--- src/rtl/video_timing_gen_mp_if.sv ---
// Signal bundle for video_timing_gen_mp: runtime timing configuration and
// genlock controls in, sync/data-enable/coordinate timing out.
interface video_timing_gen_mp_if #(
    parameter int H_W = 12,
    parameter int V_W = 11,
    parameter int PPC = 1
);
    localparam int PXW = H_W + $clog2(PPC);

    logic           enable;
    logic [H_W-1:0] cfg_hlength, cfg_hsync_len, cfg_hbp_len, cfg_h_visible;
    logic [V_W-1:0] cfg_vlength, cfg_vsync_len, cfg_vbp_len, cfg_v_visible;
    logic           cfg_hsync_pol, cfg_vsync_pol;
    logic [H_W-1:0] cfg_sync_h_pos;
    logic [V_W-1:0] cfg_sync_v_pos;
    logic           cfg_update;
    logic           ext_sync_en, ext_sync;

    logic [H_W-1:0] timing_h_pos;
    logic [V_W-1:0] timing_v_pos;
    logic [PXW-1:0] pixel_x;
    logic [V_W-1:0] pixel_y;
    logic           video_hsync, video_vsync, video_den;
    logic           video_line_start, video_frame_start;
    logic [15:0]    frame_count;
    logic           locked, update_done;

    modport master (
        output enable, cfg_hlength, cfg_hsync_len, cfg_hbp_len, cfg_h_visible,
               cfg_vlength, cfg_vsync_len, cfg_vbp_len, cfg_v_visible,
               cfg_hsync_pol, cfg_vsync_pol, cfg_sync_h_pos, cfg_sync_v_pos,
               cfg_update, ext_sync_en, ext_sync,
        input  timing_h_pos, timing_v_pos, pixel_x, pixel_y, video_hsync, video_vsync,
               video_den, video_line_start, video_frame_start, frame_count, locked, update_done
    );

    modport slave (
        input  enable, cfg_hlength, cfg_hsync_len, cfg_hbp_len, cfg_h_visible,
               cfg_vlength, cfg_vsync_len, cfg_vbp_len, cfg_v_visible,
               cfg_hsync_pol, cfg_vsync_pol, cfg_sync_h_pos, cfg_sync_v_pos,
               cfg_update, ext_sync_en, ext_sync,
        output timing_h_pos, timing_v_pos, pixel_x, pixel_y, video_hsync, video_vsync,
               video_den, video_line_start, video_frame_start, frame_count, locked, update_done
    );
endinterface

--- src/rtl/video_timing_gen_mp.sv ---
// Runtime-programmable multi-pixel video timing generator with frame-boundary
// shadow config, ext_sync genlock (jump on mismatch) and a natural-wrap frame counter.
module video_timing_gen_mp #(
    parameter int H_W        = 12,
    parameter int V_W        = 11,
    parameter int PPC        = 1,
    parameter int LOCK_COUNT = 3
) (
    input  logic                 pixel_clock,
    input  logic                 reset,
    video_timing_gen_mp_if.slave vif
);
    localparam int PXW = H_W + $clog2(PPC);
    localparam int SH  = $clog2(PPC);
    localparam int LCW = $clog2(LOCK_COUNT + 1);

    typedef struct packed {
        logic [H_W-1:0] hlen, hsync, hbp, hvis;
        logic [V_W-1:0] vlen, vsync, vbp, vvis;
        logic           hpol, vpol;
    } tcfg_t;

    tcfg_t          act_q, act_d, cfg_c;
    logic [H_W-1:0] h_q, h_d, h_inc, hvb, hve;
    logic [V_W-1:0] v_q, v_d, v_inc, vvb, vve;
    logic           pend_q, pend_d;
    logic [LCW-1:0] lock_q, lock_d;
    logic [15:0]    fc_q, fc_d;
    logic [2:0]     sync_q;
    logic           h_last, v_last, nat_wrap, edge_det, jump, load, hvis, vvis, den;

    logic [H_W-1:0] th_q;
    logic [V_W-1:0] tv_q, py_q;
    logic [PXW-1:0] px_q;
    logic           hs_q, vs_q, den_q, ls_q, fs_q, lk_q, ud_q;

    always_comb begin
        cfg_c.hlen  = vif.cfg_hlength;
        cfg_c.hsync = vif.cfg_hsync_len;
        cfg_c.hbp   = vif.cfg_hbp_len;
        cfg_c.hvis  = vif.cfg_h_visible;
        cfg_c.vlen  = vif.cfg_vlength;
        cfg_c.vsync = vif.cfg_vsync_len;
        cfg_c.vbp   = vif.cfg_vbp_len;
        cfg_c.vvis  = vif.cfg_v_visible;
        cfg_c.hpol  = vif.cfg_hsync_pol;
        cfg_c.vpol  = vif.cfg_vsync_pol;
    end

    assign hvb      = act_q.hsync + act_q.hbp;
    assign hve      = hvb + act_q.hvis - H_W'(1);
    assign vvb      = act_q.vsync + act_q.vbp;
    assign vve      = vvb + act_q.vvis - V_W'(1);
    assign h_last   = (h_q == act_q.hlen - H_W'(1));
    assign v_last   = (v_q == act_q.vlen - V_W'(1));
    assign nat_wrap = h_last & v_last;
    assign h_inc    = h_last ? '0 : h_q + H_W'(1);
    assign v_inc    = h_last ? (v_last ? '0 : v_q + V_W'(1)) : v_q;
    assign edge_det = sync_q[1] & ~sync_q[2];
    assign hvis     = (h_q >= hvb) && (h_q <= hve);
    assign vvis     = (v_q >= vvb) && (v_q <= vve);
    assign den      = hvis & vvis;

    always_comb begin
        h_d    = h_inc;
        v_d    = v_inc;
        act_d  = act_q;
        pend_d = pend_q;
        lock_d = lock_q;
        fc_d   = fc_q;
        jump   = 1'b0;
        load   = 1'b0;
        if (!vif.enable) begin
            h_d    = '0;
            v_d    = '0;
            act_d  = cfg_c;
            pend_d = 1'b0;
            lock_d = '0;
        end else begin
            // Genlock compares against where the counters would have gone anyway.
            if (edge_det && vif.ext_sync_en) begin
                if (h_inc == vif.cfg_sync_h_pos && v_inc == vif.cfg_sync_v_pos) begin
                    if (lock_q != LCW'(LOCK_COUNT)) lock_d = lock_q + LCW'(1);
                end else begin
                    jump   = 1'b1;
                    h_d    = vif.cfg_sync_h_pos;
                    v_d    = vif.cfg_sync_v_pos;
                    lock_d = '0;
                end
            end
            if (nat_wrap && !jump) begin
                fc_d = fc_q + 16'd1;
                if (pend_q || vif.cfg_update) begin
                    act_d  = cfg_c;
                    pend_d = 1'b0;
                    load   = 1'b1;
                end
            end else if (vif.cfg_update) begin
                pend_d = 1'b1;
            end
        end
    end

    always_ff @(posedge pixel_clock or posedge reset) begin
        if (reset) begin
            act_q  <= '0;
            h_q    <= '0;
            v_q    <= '0;
            pend_q <= 1'b0;
            lock_q <= '0;
            fc_q   <= '0;
            sync_q <= '0;
        end else begin
            act_q  <= act_d;
            h_q    <= h_d;
            v_q    <= v_d;
            pend_q <= pend_d;
            lock_q <= lock_d;
            fc_q   <= fc_d;
            sync_q <= {sync_q[1:0], vif.ext_sync};
        end
    end

    // Output stage: everything here reflects the counter state of the previous clock.
    always_ff @(posedge pixel_clock or posedge reset) begin
        if (reset) begin
            th_q  <= '0;
            tv_q  <= '0;
            px_q  <= '0;
            py_q  <= '0;
            hs_q  <= 1'b0;
            vs_q  <= 1'b0;
            den_q <= 1'b0;
            ls_q  <= 1'b0;
            fs_q  <= 1'b0;
            lk_q  <= 1'b0;
            ud_q  <= 1'b0;
        end else begin
            th_q  <= vif.enable ? h_q : '0;
            tv_q  <= vif.enable ? v_q : '0;
            px_q  <= (vif.enable && den) ? (PXW'(h_q - hvb) << SH) : '0;
            py_q  <= (vif.enable && vvis) ? (v_q - vvb) : '0;
            hs_q  <= vif.enable ? ((h_q < act_q.hsync) ^ ~act_q.hpol) : ~vif.cfg_hsync_pol;
            vs_q  <= vif.enable ? ((v_q < act_q.vsync) ^ ~act_q.vpol) : ~vif.cfg_vsync_pol;
            den_q <= vif.enable & den;
            ls_q  <= vif.enable & vvis & (h_q == '0);
            fs_q  <= vif.enable & (h_q == '0) & (v_q == '0);
            lk_q  <= (lock_q == LCW'(LOCK_COUNT));
            ud_q  <= load;
        end
    end

    assign vif.timing_h_pos      = th_q;
    assign vif.timing_v_pos      = tv_q;
    assign vif.pixel_x           = px_q;
    assign vif.pixel_y           = py_q;
    assign vif.video_hsync       = hs_q;
    assign vif.video_vsync       = vs_q;
    assign vif.video_den         = den_q;
    assign vif.video_line_start  = ls_q;
    assign vif.video_frame_start = fs_q;
    assign vif.frame_count       = fc_q;
    assign vif.locked            = lk_q;
    assign vif.update_done       = ud_q;
endmodule

--- src/flat_wrapper.sv ---
// flat-port wrapper written by rule: the top's interface ports become plain ports
module video_timing_gen_mp_flat 
#(
    parameter int H_W        = 12,
    parameter int V_W        = 11,
    parameter int PPC        = 1,
    parameter int LOCK_COUNT = 3
)
  (pixel_clock, reset, vif_enable, vif_cfg_hlength, vif_cfg_hsync_len, vif_cfg_hbp_len, vif_cfg_h_visible, vif_cfg_vlength, vif_cfg_vsync_len, vif_cfg_vbp_len, vif_cfg_v_visible, vif_cfg_hsync_pol, vif_cfg_vsync_pol, vif_cfg_sync_h_pos, vif_cfg_sync_v_pos, vif_cfg_update, vif_ext_sync_en, vif_ext_sync, vif_timing_h_pos, vif_timing_v_pos, vif_pixel_x, vif_pixel_y, vif_video_hsync, vif_video_vsync, vif_video_den, vif_video_line_start, vif_video_frame_start, vif_frame_count, vif_locked, vif_update_done);
  video_timing_gen_mp_if #(.H_W(H_W), .V_W(V_W), .PPC(PPC)) vif_i ();
  input  logic pixel_clock;
  input  logic reset;
  input wire logic [$bits(vif_i.enable)-1:0] vif_enable;
  input wire logic [$bits(vif_i.cfg_hlength)-1:0] vif_cfg_hlength;
  input wire logic [$bits(vif_i.cfg_hsync_len)-1:0] vif_cfg_hsync_len;
  input wire logic [$bits(vif_i.cfg_hbp_len)-1:0] vif_cfg_hbp_len;
  input wire logic [$bits(vif_i.cfg_h_visible)-1:0] vif_cfg_h_visible;
  input wire logic [$bits(vif_i.cfg_vlength)-1:0] vif_cfg_vlength;
  input wire logic [$bits(vif_i.cfg_vsync_len)-1:0] vif_cfg_vsync_len;
  input wire logic [$bits(vif_i.cfg_vbp_len)-1:0] vif_cfg_vbp_len;
  input wire logic [$bits(vif_i.cfg_v_visible)-1:0] vif_cfg_v_visible;
  input wire logic [$bits(vif_i.cfg_hsync_pol)-1:0] vif_cfg_hsync_pol;
  input wire logic [$bits(vif_i.cfg_vsync_pol)-1:0] vif_cfg_vsync_pol;
  input wire logic [$bits(vif_i.cfg_sync_h_pos)-1:0] vif_cfg_sync_h_pos;
  input wire logic [$bits(vif_i.cfg_sync_v_pos)-1:0] vif_cfg_sync_v_pos;
  input wire logic [$bits(vif_i.cfg_update)-1:0] vif_cfg_update;
  input wire logic [$bits(vif_i.ext_sync_en)-1:0] vif_ext_sync_en;
  input wire logic [$bits(vif_i.ext_sync)-1:0] vif_ext_sync;
  output wire logic [$bits(vif_i.timing_h_pos)-1:0] vif_timing_h_pos;
  output wire logic [$bits(vif_i.timing_v_pos)-1:0] vif_timing_v_pos;
  output wire logic [$bits(vif_i.pixel_x)-1:0] vif_pixel_x;
  output wire logic [$bits(vif_i.pixel_y)-1:0] vif_pixel_y;
  output wire logic [$bits(vif_i.video_hsync)-1:0] vif_video_hsync;
  output wire logic [$bits(vif_i.video_vsync)-1:0] vif_video_vsync;
  output wire logic [$bits(vif_i.video_den)-1:0] vif_video_den;
  output wire logic [$bits(vif_i.video_line_start)-1:0] vif_video_line_start;
  output wire logic [$bits(vif_i.video_frame_start)-1:0] vif_video_frame_start;
  output wire logic [$bits(vif_i.frame_count)-1:0] vif_frame_count;
  output wire logic [$bits(vif_i.locked)-1:0] vif_locked;
  output wire logic [$bits(vif_i.update_done)-1:0] vif_update_done;
  assign vif_i.enable = vif_enable;
  assign vif_i.cfg_hlength = vif_cfg_hlength;
  assign vif_i.cfg_hsync_len = vif_cfg_hsync_len;
  assign vif_i.cfg_hbp_len = vif_cfg_hbp_len;
  assign vif_i.cfg_h_visible = vif_cfg_h_visible;
  assign vif_i.cfg_vlength = vif_cfg_vlength;
  assign vif_i.cfg_vsync_len = vif_cfg_vsync_len;
  assign vif_i.cfg_vbp_len = vif_cfg_vbp_len;
  assign vif_i.cfg_v_visible = vif_cfg_v_visible;
  assign vif_i.cfg_hsync_pol = vif_cfg_hsync_pol;
  assign vif_i.cfg_vsync_pol = vif_cfg_vsync_pol;
  assign vif_i.cfg_sync_h_pos = vif_cfg_sync_h_pos;
  assign vif_i.cfg_sync_v_pos = vif_cfg_sync_v_pos;
  assign vif_i.cfg_update = vif_cfg_update;
  assign vif_i.ext_sync_en = vif_ext_sync_en;
  assign vif_i.ext_sync = vif_ext_sync;
  assign vif_timing_h_pos = vif_i.timing_h_pos;
  assign vif_timing_v_pos = vif_i.timing_v_pos;
  assign vif_pixel_x = vif_i.pixel_x;
  assign vif_pixel_y = vif_i.pixel_y;
  assign vif_video_hsync = vif_i.video_hsync;
  assign vif_video_vsync = vif_i.video_vsync;
  assign vif_video_den = vif_i.video_den;
  assign vif_video_line_start = vif_i.video_line_start;
  assign vif_video_frame_start = vif_i.video_frame_start;
  assign vif_frame_count = vif_i.frame_count;
  assign vif_locked = vif_i.locked;
  assign vif_update_done = vif_i.update_done;
  video_timing_gen_mp #(.H_W(H_W), .V_W(V_W), .PPC(PPC), .LOCK_COUNT(LOCK_COUNT)) u_core (.pixel_clock(pixel_clock), .reset(reset), .vif(vif_i));
endmodule
--- config.mk ---
export PLATFORM = ihp-sg13g2
export DESIGN_NAME = video_timing_gen_mp_flat
export DESIGN_NICKNAME = d
export VERILOG_FILES = /design/src/rtl/video_timing_gen_mp_if.sv /design/src/rtl/video_timing_gen_mp.sv /design/src/flat_wrapper.sv
export SDC_FILE = /design/constraint.sdc
export NUM_CORES = 1
export LEC_CHECK = 0
export ABC_AREA = 0
export BUFFER_PORTS_ARGS = -buffer_cell sg13g2_buf_2
export CORE_UTILIZATION = 64
export CTS_CLUSTER_SIZE = 6
export DETAILED_ROUTE_END_ITERATION = 10
export GPL_ROUTABILITY_DRIVEN = 0
export PLACE_DENSITY = 0.88
export REMOVE_ABC_BUFFERS = 1
export SETUP_SLACK_MARGIN = 0.2
export SLEW_MARGIN = 20
export SYNTH_ARGS = -nofsm -noshare
export SYNTH_HDL_FRONTEND = slang
export SYNTH_SLANG_ARGS = --single-unit
--- constraint.sdc ---
create_clock -name pixel_clock -period 9.7 [get_ports pixel_clock]
set_clock_uncertainty 0.1 [all_clocks]
set_input_delay 0.97 -clock pixel_clock [delete_from_list [all_inputs] [get_ports pixel_clock]]
set_output_delay 0.97 -clock pixel_clock [all_outputs]
set_load 0.02 [all_outputs]
==> results of run 1 <==
## metal layers
layer | track usage [%] | vias to the layer above
Metal2 | 33.4 | 5770
Metal1 | - | 6298
Metal4 | 0.843 | 8
Metal5 | 0 | -
Metal3 | 16.9 | 640
## sequential cells by signal, indices dropped and copies added, names as in the netlist
name and cells:
u_core.vif.video_line_start 1, u_core.vif.video_frame_start 1, u_core.vif.video_den 1, u_core.pend_q 1
u_core.vif.update_done 1, u_core.act_q 94, u_core.sync_q 3, u_core.lock_q 2
u_core.vif.video_vsync 1, u_core.vif.pixel_y 11, u_core.vif.locked 1, u_core.vif.timing_v_pos 11
u_core.v_q 11, u_core.h_q 12, u_core.vif.frame_count 16, u_core.vif.timing_h_pos 12
u_core.vif.pixel_x 12, u_core.vif.video_hsync 1
## critical path, cell delays in order, from the launching register on
cell and delay (ps):
dfrbpq_1 230, or4_1 280, nor4_2 260, nand2_2 120, mux2_1 170, a22oi_1 130
nor3_2 190, buf_1 200, buf_1 160, a21oi_1 60, nor4_1 150, a21o_1 130
and4_1 160, nand4_1 180, o21ai_1 130, and2_1 120, o21ai_1 50, nand2_1 160
buf_1 230, buf_1 180, buf_1 230, buf_1 240, mux2_1 200
## kinds of logic after synthesis
logic type	synth area share, %
and+or+nand+nor	22.7
AOI/OAI and AO/OA	12.9
buffers and inverters	10.2
DFF	36.3
xor gates and xnor gates	10.2
muxes	7.65
## synthesized netlist by cell type (14+ instances only)
library cell  count
inv_1            61
and3_1           16
buf_2            35
and2_1           49
nor2_1          168
xor2_1           44
o21ai_1         105
nand3_1          47
nand2_1         103
nor2b_1          28
buf_8            19
a221oi_1         39
nand2b_1         26
dfrbpq_1        192
buf_4            33
or2_1            18
xnor2_1         139
or3_1            15
mux2_1          107
nor3_1           73
a21o_1           33
a22oi_1          41
nand4_1          30
nand3b_1         14
nor4_1           25
a21oi_1         104
buf_1           125
## cell type report
| class | count | area [um2] | area share, % |
|---|---|---|---|
| clock buffers | 49 | 1500 | 5.44 |
| inverters | 63 | 350 | 1.27 |
| multi-input cells | 1265 | 13900 | 50.2 |
| flip-flops and latches | 192 | 9410 | 34.0 |
| repair buffers | 299 | 2520 | 9.10 |
## power by group through the flow
stage | logic, mW | clock network, mW | registers, mW
floorplan | 0.465 | 0 | 1.18
global placement | 0.580 | 0 | 1.17
CTS | 0.612 | 0.741 | 1.16
finish | 0.623 | 0.737 | 1.16
global route | 0.681 | 0.777 | 1.17
detailed placement | 0.605 | 0 | 1.17
## final timing paths
path	slack [ps]	depth (start not counted)	end	start
worst max register to register	5490	22	u_core.act_q[64]$_DFFE_PP0P_	u_core.act_q[83]$_DFFE_PP0P_
worst max-delay path	5490	22	u_core.act_q[64]$_DFFE_PP0P_	u_core.act_q[83]$_DFFE_PP0P_
worst min-delay path	100	0	u_core.sync_q[1]$_DFF_PP0_	u_core.sync_q[0]$_DFF_PP0_
min in group asynchronous	790	2	u_core.vif.frame_count[15]$_DFFE_PP0P_	reset
worst min register to register	100	0	u_core.sync_q[1]$_DFF_PP0_	u_core.sync_q[0]$_DFF_PP0_
max in group asynchronous	7300	8	u_core.act_q[3]$_DFFE_PP0P_	reset
## cell usage in the layout, fill, tap and decap left out, types with 18 or more instances in the layout
master / n
buf_8: 33
dfrbpq_1: 192
a221oi_1: 39
a21o_1: 33
buf_2: 191
or2_1: 18
nand2_1: 103
buf_1: 108
mux2_1: 107
xor2_1: 44
nand3_1: 47
and2_1: 49
a21oi_1: 104
xnor2_1: 139
nand2b_1: 26
o21ai_1: 105
nor2_1: 168
nor3_1: 73
nor4_1: 25
inv_1: 61
nand4_1: 30
a22oi_1: 41
nor2b_1: 28
==> impl.org, run 1 <==
** Power and ir drop
- For this design the total switching power over the nets is 0.648 mW.
- Power spread over the standard cell area amounts to 91.2 mW/mm2.
- Cell internal power dissipation :: 1.87 mW
- Leakage Power :: 930 nW
- Clock power share :: 29.2%
- Total power for the finished layout comes to 2.52 mW.
- In this run switching power makes up 25.7% of total power.
- In this run, flip-flops and latches consume 46.1% of the power.
- Combinational power share :: 24.7%
- VDD IR-drop max :: 1530 uV

** Floorplan
- During tapcell insertion the tool placed 0 well taps.
- Area of the die :: 0.0558 mm2
- The total area inside the core boundary comes to 0.0394 mm2.
- The floorplan step set the die height to 236 um.
- Starting Density :: 65.7%
- # IOs :: 192
- Measured along the x axis, the die boundary spans 236 um.
- The floorplan has 52 rows.

** Finish
- With fillers left out, the area of the finished cells amounts to 0.0276 mm2.
- Excluding fillers, the count of instances in the completed layout stands at 1868.
- Cells with a size suffix above 1 make up 14.6% of the layout.
- Counting the fill cells in the layout gives 1770.
- Cells fill 70.1% of the core in the end.
- Relative to the synthesized area, the layout overhead comes to 6.69%.
- Ant diodes :: 0
- The final layout contains 1993 nets.

** Drt
- Signal routing reaches up to Metal5.
- Wire per inst :: 28.2 um
- DRC violations left :: 0
- Routed length on Metal4 :: 3850 um
- Metal2 WL :: 28300 um
- After detailed routing, the number of vias per cell comes to 6.81.
- The first detailed-routing pass ran for 5 iterations.
- Wire segments on Metal3 add up to 20500 um in the final route.
- Total number of vias :: 12716
- DRT Wirelength :: 52700 um
- In this run, the number of DRC markers left after iteration 0 of detailed routing was 1161.
- In this run the remaining antenna-violating nets after routing total 0.

** GRT
- Across every metal layer, demand over resource in global routing totals 12.3%.
- The total overflow left after global routing is 0.
- The via count of the first global-routing pass is 12094.
- Initial antenna violation count :: 0
- Entering global routing, the biggest net connects 17 pins.
- The first global-routing pass estimated 82200 um of wire.

** Placed design
- Placed standard-cell area :: 0.0261 mm2
- Once detailed placement completed, the half-perimeter wirelength came to 42000 um.
- Total of buffers placed on input and output ports :: 191
- Count of placed standard cells including taps :: 1819
- OpenSTA, run right after detailed placement, puts the worst setup slack at 5590 ps.

** Timing
- Setup violations remaining at the end of the flow were counted as 0.
- The number of max-fanout violations in the final report was 1.
- Final setup margin :: 5490 ps
- Period utilisation layout :: 43.4%
- RSZ-0062 raised after global routing :: false
- Count of endpoints failing hold in the final timing report :: 0
- For the pin with the worst max-slew slack, the measured transition is 490 ps.
- The final-report max-slew violation count came to 0.
- Hold Slack :: 95.3 ps
- In this run the tightest slew margin relative to its limit is 80.5%.
- Highest clock rate :: 0.238 GHz
- Final critical-path required period :: 4210 ps
- Sum of negative setup slack :: 0 ps

** Clocking
- TritonCTS built the clock tree.
- In this run, post-CTS hold repair placed 0 buffers.
- Buffers inserted during clock tree synthesis total 49.
- CTS built an H-tree with a depth of 5.
- Clock latency at the later pin of the worst-skew pair :: 380 ps
- After clock tree synthesis, the repair step resized 0 gates.
- Root buffer selected by CTS :: buf_8
- Post-CTS setup repair buffer count :: 0
- The clock net in this run drives a total of 192 sinks.
- CTS clk-pin slew, worst paths :: 30 ps
- The clock passes through at most 3 buffers.

** Critical path
- Startpoint type of the worst setup path :: flop
- The critical path is of the flop to flop type.
- Arrival time of data at the critical path endpoint :: 4360 ps
- Maximum net fanout on the critical path :: 8
- At the worst endpoint, the required time is 9850 ps.
- Sort of element at the end of the critical path :: flop

** Worst hold path
- The tightest min-delay check is of the flop to flop type.

** Synth
- Average instance area after synthesis :: 14.9 um2
- For this run, the leading register cell type out of synthesis is dfrbpq_1.
- The biggest area contributor in the post-synthesis netlist is dfrbpq_1.
- For this run, the number of Yosys warnings is 1.
- Sorting the synthesized cells by area gives the leading types as dfrbpq_1, xnor2_1, mux2_1.
- Number of different library cells in the post-synthesis netlist :: 44
- Proportion of synthesized chip area in sequential cells :: 36.3%
- Netlist area before placement :: 0.0259 mm2
- Counting flops and latches in the post-synthesis netlist gives 192.
- In this run the biggest area consumer among cell types represents 36.3% of the synthesized area.
- Number of instances in the synthesized netlist :: 1735

** Run
- The tool flagged a number of max-cap violations equal to 0.

** Outcome
- The flow ran to the end, but the final reports show violations.
- Violations in the final reports :: fanout limit
(Power assumes the default switching activity.)
==> inputs of run 2 (changes only) <==
Settings changed: CORE_UTILIZATION 64 to 54, PLACE_DENSITY 0.88 to 0.79.
Clock period 9.7 ns to 3.8 ns, I/O delays scaled along.
==> impl.org, run 2 (same netlist as run 1, synthesis figures left out) <==
** Drt
- Number of search-and-repair iterations in the first detailed-routing pass :: 5 (unchanged)
- The detail-routed net length per standard cell came to 28.3 um (was 28.2 um).
- Sum of Metal3 wire segment lengths after detailed routing :: 21500 um (was 20500 um)
- The first-iteration detailed-routing DRC count came to 845 (was 1161).
- The count of unresolved DRC violations after routing came to 0 (unchanged).
- Remaining number of nets flagged by the antenna check after routing :: 0 (unchanged)
- The post-detailed-routing wire length is 54000 um (was 52700 um).
- The via count came to 12602 (was 12716).
- Routed length on Metal4 :: 2800 um (was 3850 um)
- The routed length on Metal2 came to 29700 um (was 28300 um).
- Avg Vias per Cell :: 6.62 (was 6.81)

** Timing
- Final critical-path required period :: 3390 ps (was 4210 ps)
- The transition at the pin with the smallest max-transition slack is 339 ps (was 490 ps).
- Highest clock rate :: 0.295 GHz (was 0.238 GHz)
- The final-report max-slew violation count is 0 (unchanged).
- Final setup margin :: 414 ps (was 5490 ps)
- Slew margin rel. :: 86.5% (was 80.5%)
- The number of max-fanout violations in the final report is 1 (unchanged).
- Hold Slack :: 87.4 ps (was 95.3 ps)
- The number of hold violations in the final report is 0 (unchanged).
- # setup viols final :: 0 (unchanged)
- Period utilisation layout :: 89.1% (was 43.4%)
- RSZ-0062 raised after global routing :: false (unchanged)

** Floorplan
- Die Height :: 254 um (was 236 um)
- # IOs :: 192 (unchanged)
- The inserted tap cell count is 0 (unchanged).
- The area of the die came to 0.0646 mm2 (was 0.0558 mm2).
- The site row count was 57 (was 52).
- Standard cell core area :: 0.0471 mm2 (was 0.0394 mm2)
- The horizontal extent of the die is 254 um (was 236 um).
- The initial standard-cell utilization of the core is 55.1% (was 65.7%).

** Finish
- Number of nets in the layout :: 2030 (was 1993)
- Ant diodes :: 0 (unchanged)
- The number of flip-flops in the largest register came to 94 (unchanged).
- Commonest non-fill, non-tap cell in the layout :: buf_2 (was dfrbpq_1)
- Fill count :: 2466 (was 1770)
- Final non-filler cell total :: 1905 (was 1868)
- The final instance area came to 0.0281 mm2 (was 0.0276 mm2).
- The area added between synthesis and finish is 8.37% (was 6.69%).
- The register containing the most flip-flops in the final layout is u_core.act_q (unchanged).
- Leading cell types in the layout, fill and taps excluded :: buf_2, dfrbpq_1, nor2_1, xnor2_1, buf_1 (was dfrbpq_1, buf_2, nor2_1, xnor2_1, buf_1)
- Fraction of layout instances using a drive strength above 1 :: 16.2% (was 14.6%)

** Clocking
- The level count of the clock H-tree came to 5 (unchanged).
- The clock slew seen by the registers of the worst setup and hold paths is 40 ps (was 30 ps).
- The clock sink count was 192 (unchanged).
- The CTS tree is built (unchanged).
- The clock latency reported for the late side of the worst-skew pair is 380 ps (about the same).
- The clock tree buffer depth was 3 (unchanged).
- The total CTS buffers came to 49 (unchanged).
- Root buffer selected by CTS :: buf_8 (unchanged)

** Worst hold path
- The critical hold path startpoint is vif_cfg_hsync_len[0] (was u_core.sync_q[0]$_DFF_PP0_).
- Hold path depth :: 2 (was 0)
- Hold/Removal Path Class :: input pin to flop (was flop to flop)
- Worst hold endpoint :: u_core.act_q[70]$_DFFE_PP0P_ (was u_core.sync_q[1]$_DFF_PP0_)

** Critical path
- The data required time of the critical path came to 3950 ps (was 9850 ps).
- Arrival time of data at the critical path endpoint :: 3530 ps (was 4360 ps)
- Worst Setup Path Type :: flop to flop (unchanged)
- The biggest fanout along the worst timing path is 7 (was 8).
- Slack of the worst reg-to-reg path :: 410 ps (was 5490 ps)
- Reg2reg end :: u_core.vif.pixel_x[0]$_DFF_PP0_ (was u_core.act_q[64]$_DFFE_PP0P_)
- Sort of element at the end of the critical path :: flop (unchanged)
- Launching point of the worst reg2reg path :: u_core.act_q[58]$_DFFE_PP0P_ (was u_core.act_q[83]$_DFFE_PP0P_)
- The startpoint class of the critical path was a flop (unchanged).
- Number of cells on the worst reg-to-reg path :: 18 (was 22)

** Outcome
- Violations in the final reports :: fanout limit (unchanged)
- Status :: complete, but fails checks (unchanged)

** Power and ir drop
- The total chip power was 6.47 mW (was 2.52 mW).
- The power per cell area came to 231 mW/mm2 (was 91.2 mW/mm2).
- The maximum VDD drop came to 9440 uV (was 1530 uV).
- The leakage power of the design is 1360 nW (was 930 nW).

** GRT
- Global route overflow :: 0 (unchanged)
- The number of antenna violations at the first check in global routing came to 0 (unchanged).
- The via count of the first global-routing pass is 12084 (was 12094).
- The total routing resource utilization after global routing came to 10.8% (was 12.3%).
- Maximum number of pins on one net before global-route repair :: 17 (unchanged)
- The first-pass GRT wire length came to 82600 um (was 82200 um).

** Run
- # Max-Cap Violations :: 0 (unchanged)

** Placed design
- The number of instances in the placed design was 1830 (was 1819).
- Placed standard-cell area :: 0.0263 mm2 (was 0.0261 mm2)
- The setup slack at placement is 72.2 ps (was 5590 ps).
- Total of buffers placed on input and output ports :: 191 (unchanged)
- Post-DP HPWL :: 42600 um (was 42000 um)
## run 2: cell type report
cell class / instances / area (um2) / share of cell area [%]
multi-input cells: 1265 / 13900 / 49.5
clock buffers: 49 / 1500 / 5.36
repair buffers: 336 / 2920 / 10.4
flip-flops and latches: 192 / 9410 / 33.5
inverters: 63 / 350 / 1.25
## run 2: what timing repair did
item	in CTS	in global routing
endpoints found under the hold margin	1	0
resized for setup	0	18
setup buffers	3	22
endpoints found under the setup margin	46	111
pin swaps	2	19
hold buffers	1	0
## run 2: worst max path at each step
stage	depth (start not counted)	slack [ps]	endpoint	start
after floorplan	16	-1360	u_core.act_q[59]$_DFFE_PP0P_	u_core.act_q[83]$_DFFE_PP0P_
after global placement	20	230	u_core.act_q[59]$_DFFE_PP0P_	u_core.act_q[83]$_DFFE_PP0P_
after detailed placement	20	70	u_core.act_q[16]$_DFFE_PP0P_	u_core.act_q[83]$_DFFE_PP0P_
after CTS	20	220	u_core.act_q[16]$_DFFE_PP0P_	u_core.act_q[83]$_DFFE_PP0P_
after global routing	20	190	u_core.vif.frame_count[15]$_DFFE_PP0P_	u_core.h_q[0]$_DFF_PP0_
final	18	410	u_core.vif.pixel_x[0]$_DFF_PP0_	u_core.act_q[58]$_DFFE_PP0P_
## run 2: critical path, stage by stage, from the launching register on
cell and delay [ps]:
dfrbpq_1 240, a22oi_1 170, o21ai_1 270, nand2_1 160, xnor2_1 200, a221oi_1 300, nand3b_1 180, nand3_1 120
a221oi_1 160, buf_2 130, a221oi_1 100, or3_2 210, a221oi_1 170, xnor2_1 130, nor4_1 130, nand2b_1 110
o21ai_1 80, buf_2 170, nor3_1 120
## run 2: metal layers
layer | GRT usage (%) | share of wire (%)
Metal5 | 0 | 0.076
Metal4 | 0.389 | 5.2
Metal3 | 15.3 | 40
Metal2 | 28.8 | 55
## run 2: where the power goes
part,total (mW),switching [mW],internal [mW]
clock,1.89,0.640,1.25
combinational,1.61,0.917,0.697
sequential,2.97,0.106,2.86
## run 2: through the flow
step	utilization, %	setup TNS (ps)
global route	59.7	0
floorplan	-	-147910
detailed placement	55.9	0
finish	59.7	0
CTS	59.2	0
global placement	55.9	0
==> inputs of run 3 (changes only) <==
Settings changed: BUFFER_PORTS_ARGS -buffer_cell sg13g2_buf_2 to -buffer_cell sg13g2_buf_4.
==> impl.org, run 3 (same netlist as run 1, synthesis figures left out) <==
** Clocking
- The clock sink count came to 192 (unchanged).
- The clock tree buffer depth was 3 (unchanged).
- The total CTS buffers was 49 (unchanged).
- The CTS tree was built (unchanged).
- The root buffer cell is buf_8 (unchanged).
- Clock latency at the later pin of the worst-skew pair :: 380 ps (about the same)
- Maximum level of the CTS H-tree :: 5 (unchanged)
- CTS clk-pin slew, worst paths :: 30 ps (was 40 ps)

** Critical path
- Maximum net fanout on the critical path :: 7 (unchanged)
- The top cell family by delay on the critical path was simple AND/OR/NAND/NOR gates (was compound AO/OA/AOI/OAI gates).
- Launching point of the worst reg2reg path :: u_core.act_q[59]$_DFFE_PP0P_ (was u_core.act_q[58]$_DFFE_PP0P_)
- The cell count of the worst reg-to-reg path came to 21 (was 18).
- The destination of the worst register-to-register timing path is u_core.vif.pixel_x[10]$_DFF_PP0_ (was u_core.vif.pixel_x[0]$_DFF_PP0_).
- Slack of the worst reg-to-reg path :: 390 ps (was 410 ps)
- Crit path required time :: 3950 ps (about the same)
- Worst Setup EP :: u_core.vif.pixel_x[10]$_DFF_PP0_ (was u_core.vif.pixel_x[0]$_DFF_PP0_)
- Worst-path cell chain: a22oi_1 > buf_1 > or3_2 > buf_2 > nand3_1 > nand4_1 > a22oi_1 > nand3b_1 > buf_1 > a22oi_1 > a221oi_1 > buf_2 > a221oi_1 > or3_2 > xnor2_1 > nand2b_2 > and2_1 > a221oi_1 > o21ai_1 > buf_1 > nor3_2 (was a22oi_1 > o21ai_1 > nand2_1 > xnor2_1 > a221oi_1 > nand3b_1 > nand3_1 > a221oi_1 > buf_2 > a221oi_1 > or3_2 > a221oi_1 > xnor2_1 > nor4_1 > nand2b_1 > o21ai_1 > buf_2 > nor3_1).
- The longest individual stage delay on the worst path was 250 ps (was 300 ps).
- Buffer and inverter count on the worst path :: 5 (was 2)
- Startpoint type of the worst setup path :: flop (unchanged)
- Startpoint of the most critical setup path :: u_core.act_q[59]$_DFFE_PP0P_ (was u_core.act_q[58]$_DFFE_PP0P_)
- Worst Setup Path Type :: flop to flop (unchanged)
- Sort of element at the end of the critical path :: flop (unchanged)
- The cell with the largest stage delay on the worst path was or3_2 (was a221oi_1).
- The arrival time at the worst endpoint came to 3560 ps (was 3530 ps).
- The logic depth of the worst path, buffers included is 21 (was 18).

** Drt
- The via count was 12767 (was 12602).
- The uppermost layer routed was Metal5 (unchanged).
- The count of unresolved DRC violations after routing is 0 (unchanged).
- Avg Vias per Cell :: 6.68 (was 6.62)
- DRT Wirelength :: 54100 um (was 54000 um)
- The Metal3 wirelength from detailed routing is 21500 um (about the same).
- The routed length on Metal2 is 29700 um (about the same).
- The first-iteration detailed-routing DRC count is 860 (was 845).
- The detail-routed net length per standard cell is 28.3 um (about the same).
- Number of search-and-repair iterations in the first detailed-routing pass :: 5 (unchanged)
- The count of antenna-violating nets left after detailed routing came to 0 (unchanged).
- Routed length on Metal4 :: 2830 um (was 2800 um)

** Power and ir drop
- VDD IR-drop max :: 3440 uV (was 9440 uV)
- The power per cell area was 224 mW/mm2 (was 231 mW/mm2).
- The leakage power of the design is 1330 nW (was 1360 nW).

** Finish
- The proportion of layout cells with a drive suffix above 1 was 16.0% (was 16.2%).
- Register containing the most flip-flops in the final layout :: u_core.act_q (unchanged)
- Flip-flop count of the largest register after layout :: 94 (unchanged)
- The count of inserted antenna diode cells came to 0 (unchanged).
- Leading cell types in the layout, fill and taps excluded :: buf_4, dfrbpq_1, nor2_1, xnor2_1, buf_1 (was buf_2, dfrbpq_1, nor2_1, xnor2_1, buf_1)
- Post-synthesis to final-layout area growth :: 12.5% (was 8.37%)
- The number of fill cells in the layout is 2347 (was 2466).
- The most common cell after layout, fill and taps aside was buf_4 (was buf_2).
- Final non-filler cell total :: 1912 (was 1905)
- Number of nets in the layout :: 2037 (was 2030)

** Timing
- The setup violation total in the final timing report was 0 (unchanged).
- The final-report max-slew violation count came to 0 (unchanged).
- Highest clock rate :: 0.293 GHz (was 0.295 GHz)
- Final critical-path required period :: 3410 ps (was 3390 ps)
- RSZ-0062 raised after global routing :: false (unchanged)
- The worst slew margin relative to its limit is 83.4% (was 86.5%).
- Sum of negative setup slack :: 0 ps (unchanged)
- Hold Slack :: 91.2 ps (was 87.4 ps)
- The number of hold violations in the final report was 0 (unchanged).
- The minimum setup slack in the final design was 385 ps (was 414 ps).
- The share of the cycle needed by the critical path after routing was 89.9% (was 89.1%).
- The transition at the pin with the smallest max-transition slack came to 417 ps (was 339 ps).
- The number of max-fanout violations in the final report came to 1 (unchanged).

** Placed design
- Place WS :: 250 ps (was 72.2 ps)
- Total of buffers placed on input and output ports :: 191 (unchanged)
- Post-DP HPWL :: 42800 um (was 42600 um)
- Count of placed standard cells including taps :: 1833 (was 1830)

** GRT
- The first-pass GRT wire length is 82300 um (was 82600 um).
- The maximum number of pins on one net before global-route repair came to 17 (unchanged).
- Vias in the first global route :: 11982 (was 12084)
- The number of antenna violations at the first check in global routing is 0 (unchanged).
- The final global-route overflow total was 0 (unchanged).
- The total routing resource utilization after global routing came to 10.7% (was 10.8%).

** Floorplan
- Area of the die :: 0.0646 mm2 (unchanged)
- Number of standard-cell rows in the floorplan :: 57 (unchanged)
- The inserted tap cell count came to 0 (unchanged).
- The horizontal extent of the die came to 254 um (unchanged).
- Standard cell core area :: 0.0471 mm2 (unchanged)
- The number of top-level pins was 192 (unchanged).
- Die Height :: 254 um (unchanged)
- Starting Density :: 55.1% (unchanged)

** Outcome
- Status: complete, but fails checks (unchanged).
- Violations in the final reports :: fanout limit (unchanged)

** Worst hold path
- Hold/Removal Path Class :: input pin to flop (unchanged)

** Run
- The number of max-cap violations came to 0 (unchanged).
==> run 3: cell count changes in the layout (fill, tap and decap cells not counted), sizes merged <==
cell | before | now
buf | 384 | 391
==> run 3: timing repair <==
item,4_1_cts,5_1_grt
setup endpoints to repair,0,121
hold buffers,1,0
hold endpoints to repair,1,0
gates resized for setup,0,14
setup buffers,0,29
==> run 3: metrics by stage <==
step                power (mW)  util [%]  instance area [um2]
floorplan                 4.19         -                23600
global placement          4.53      58.1                27400
detailed placement        4.58      58.1                27400
CTS                       6.49      61.4                28900
global route              6.80      62.0                29200
finish                    6.54      62.0                29200
==> run 3: worst register-to-register path, stage delays in order (launching register included) <==
cell and delay, ps:
dfrbpq_1 240, a22oi_1 150, buf_1 140, or3_2 250, buf_2 130, nand3_1 60
nand4_1 150, a22oi_1 190, nand3b_1 210, buf_1 120, a22oi_1 90, a221oi_1 60
buf_2 120, a221oi_1 210, or3_2 160, xnor2_1 90, nand2b_2 130, and2_1 80
a221oi_1 170, o21ai_1 140, buf_1 180, nor3_2 110
==> run 3: final cells by class <==
cell class / count / area, um2 / share of cell area [%]
Multi-Input combinational cell: 1265 / 13900 / 47.6
Timing Repair Buffer: 343 / 4010 / 13.7
Inverter: 63 / 350 / 1.20
Clock buffer: 49 / 1500 / 5.16
Sequential cell: 192 / 9410 / 32.3
==> run 3: layer usage <==
layer,global-route usage [%],vias up
Metal1,-,6401
Metal2,29.1,5847
Metal3,14.9,507
Metal4,0.262,12
Metal5,0,-
==> run 3: worst min path at each step <==
stage	end	depth (start not counted)	slack, ps	startpoint
after global routing	u_core.act_q[39]$_DFFE_PP0P_	2	50	vif_cfg_vlength[4]
after detailed placement	u_core.sync_q[1]$_DFF_PP0_	0	90	u_core.sync_q[0]$_DFF_PP0_
after floorplan	u_core.sync_q[1]$_DFF_PP0_	0	80	u_core.sync_q[0]$_DFF_PP0_
after CTS	u_core.act_q[64]$_DFFE_PP0P_	2	60	vif_cfg_hbp_len[6]
after global placement	u_core.sync_q[1]$_DFF_PP0_	0	90	u_core.sync_q[0]$_DFF_PP0_
final	u_core.v_q[6]$_DFF_PP0_	3	90	vif_cfg_sync_v_pos[6]
==> run 3: where the power goes <==
group / switching (mW) / total (mW) / internal [mW]
clock: 0.648 / 1.90 / 1.25
sequential: 0.108 / 2.97 / 2.86
combinational: 0.927 / 1.67 / 0.743
total: 1.68 / 6.54 / 4.85
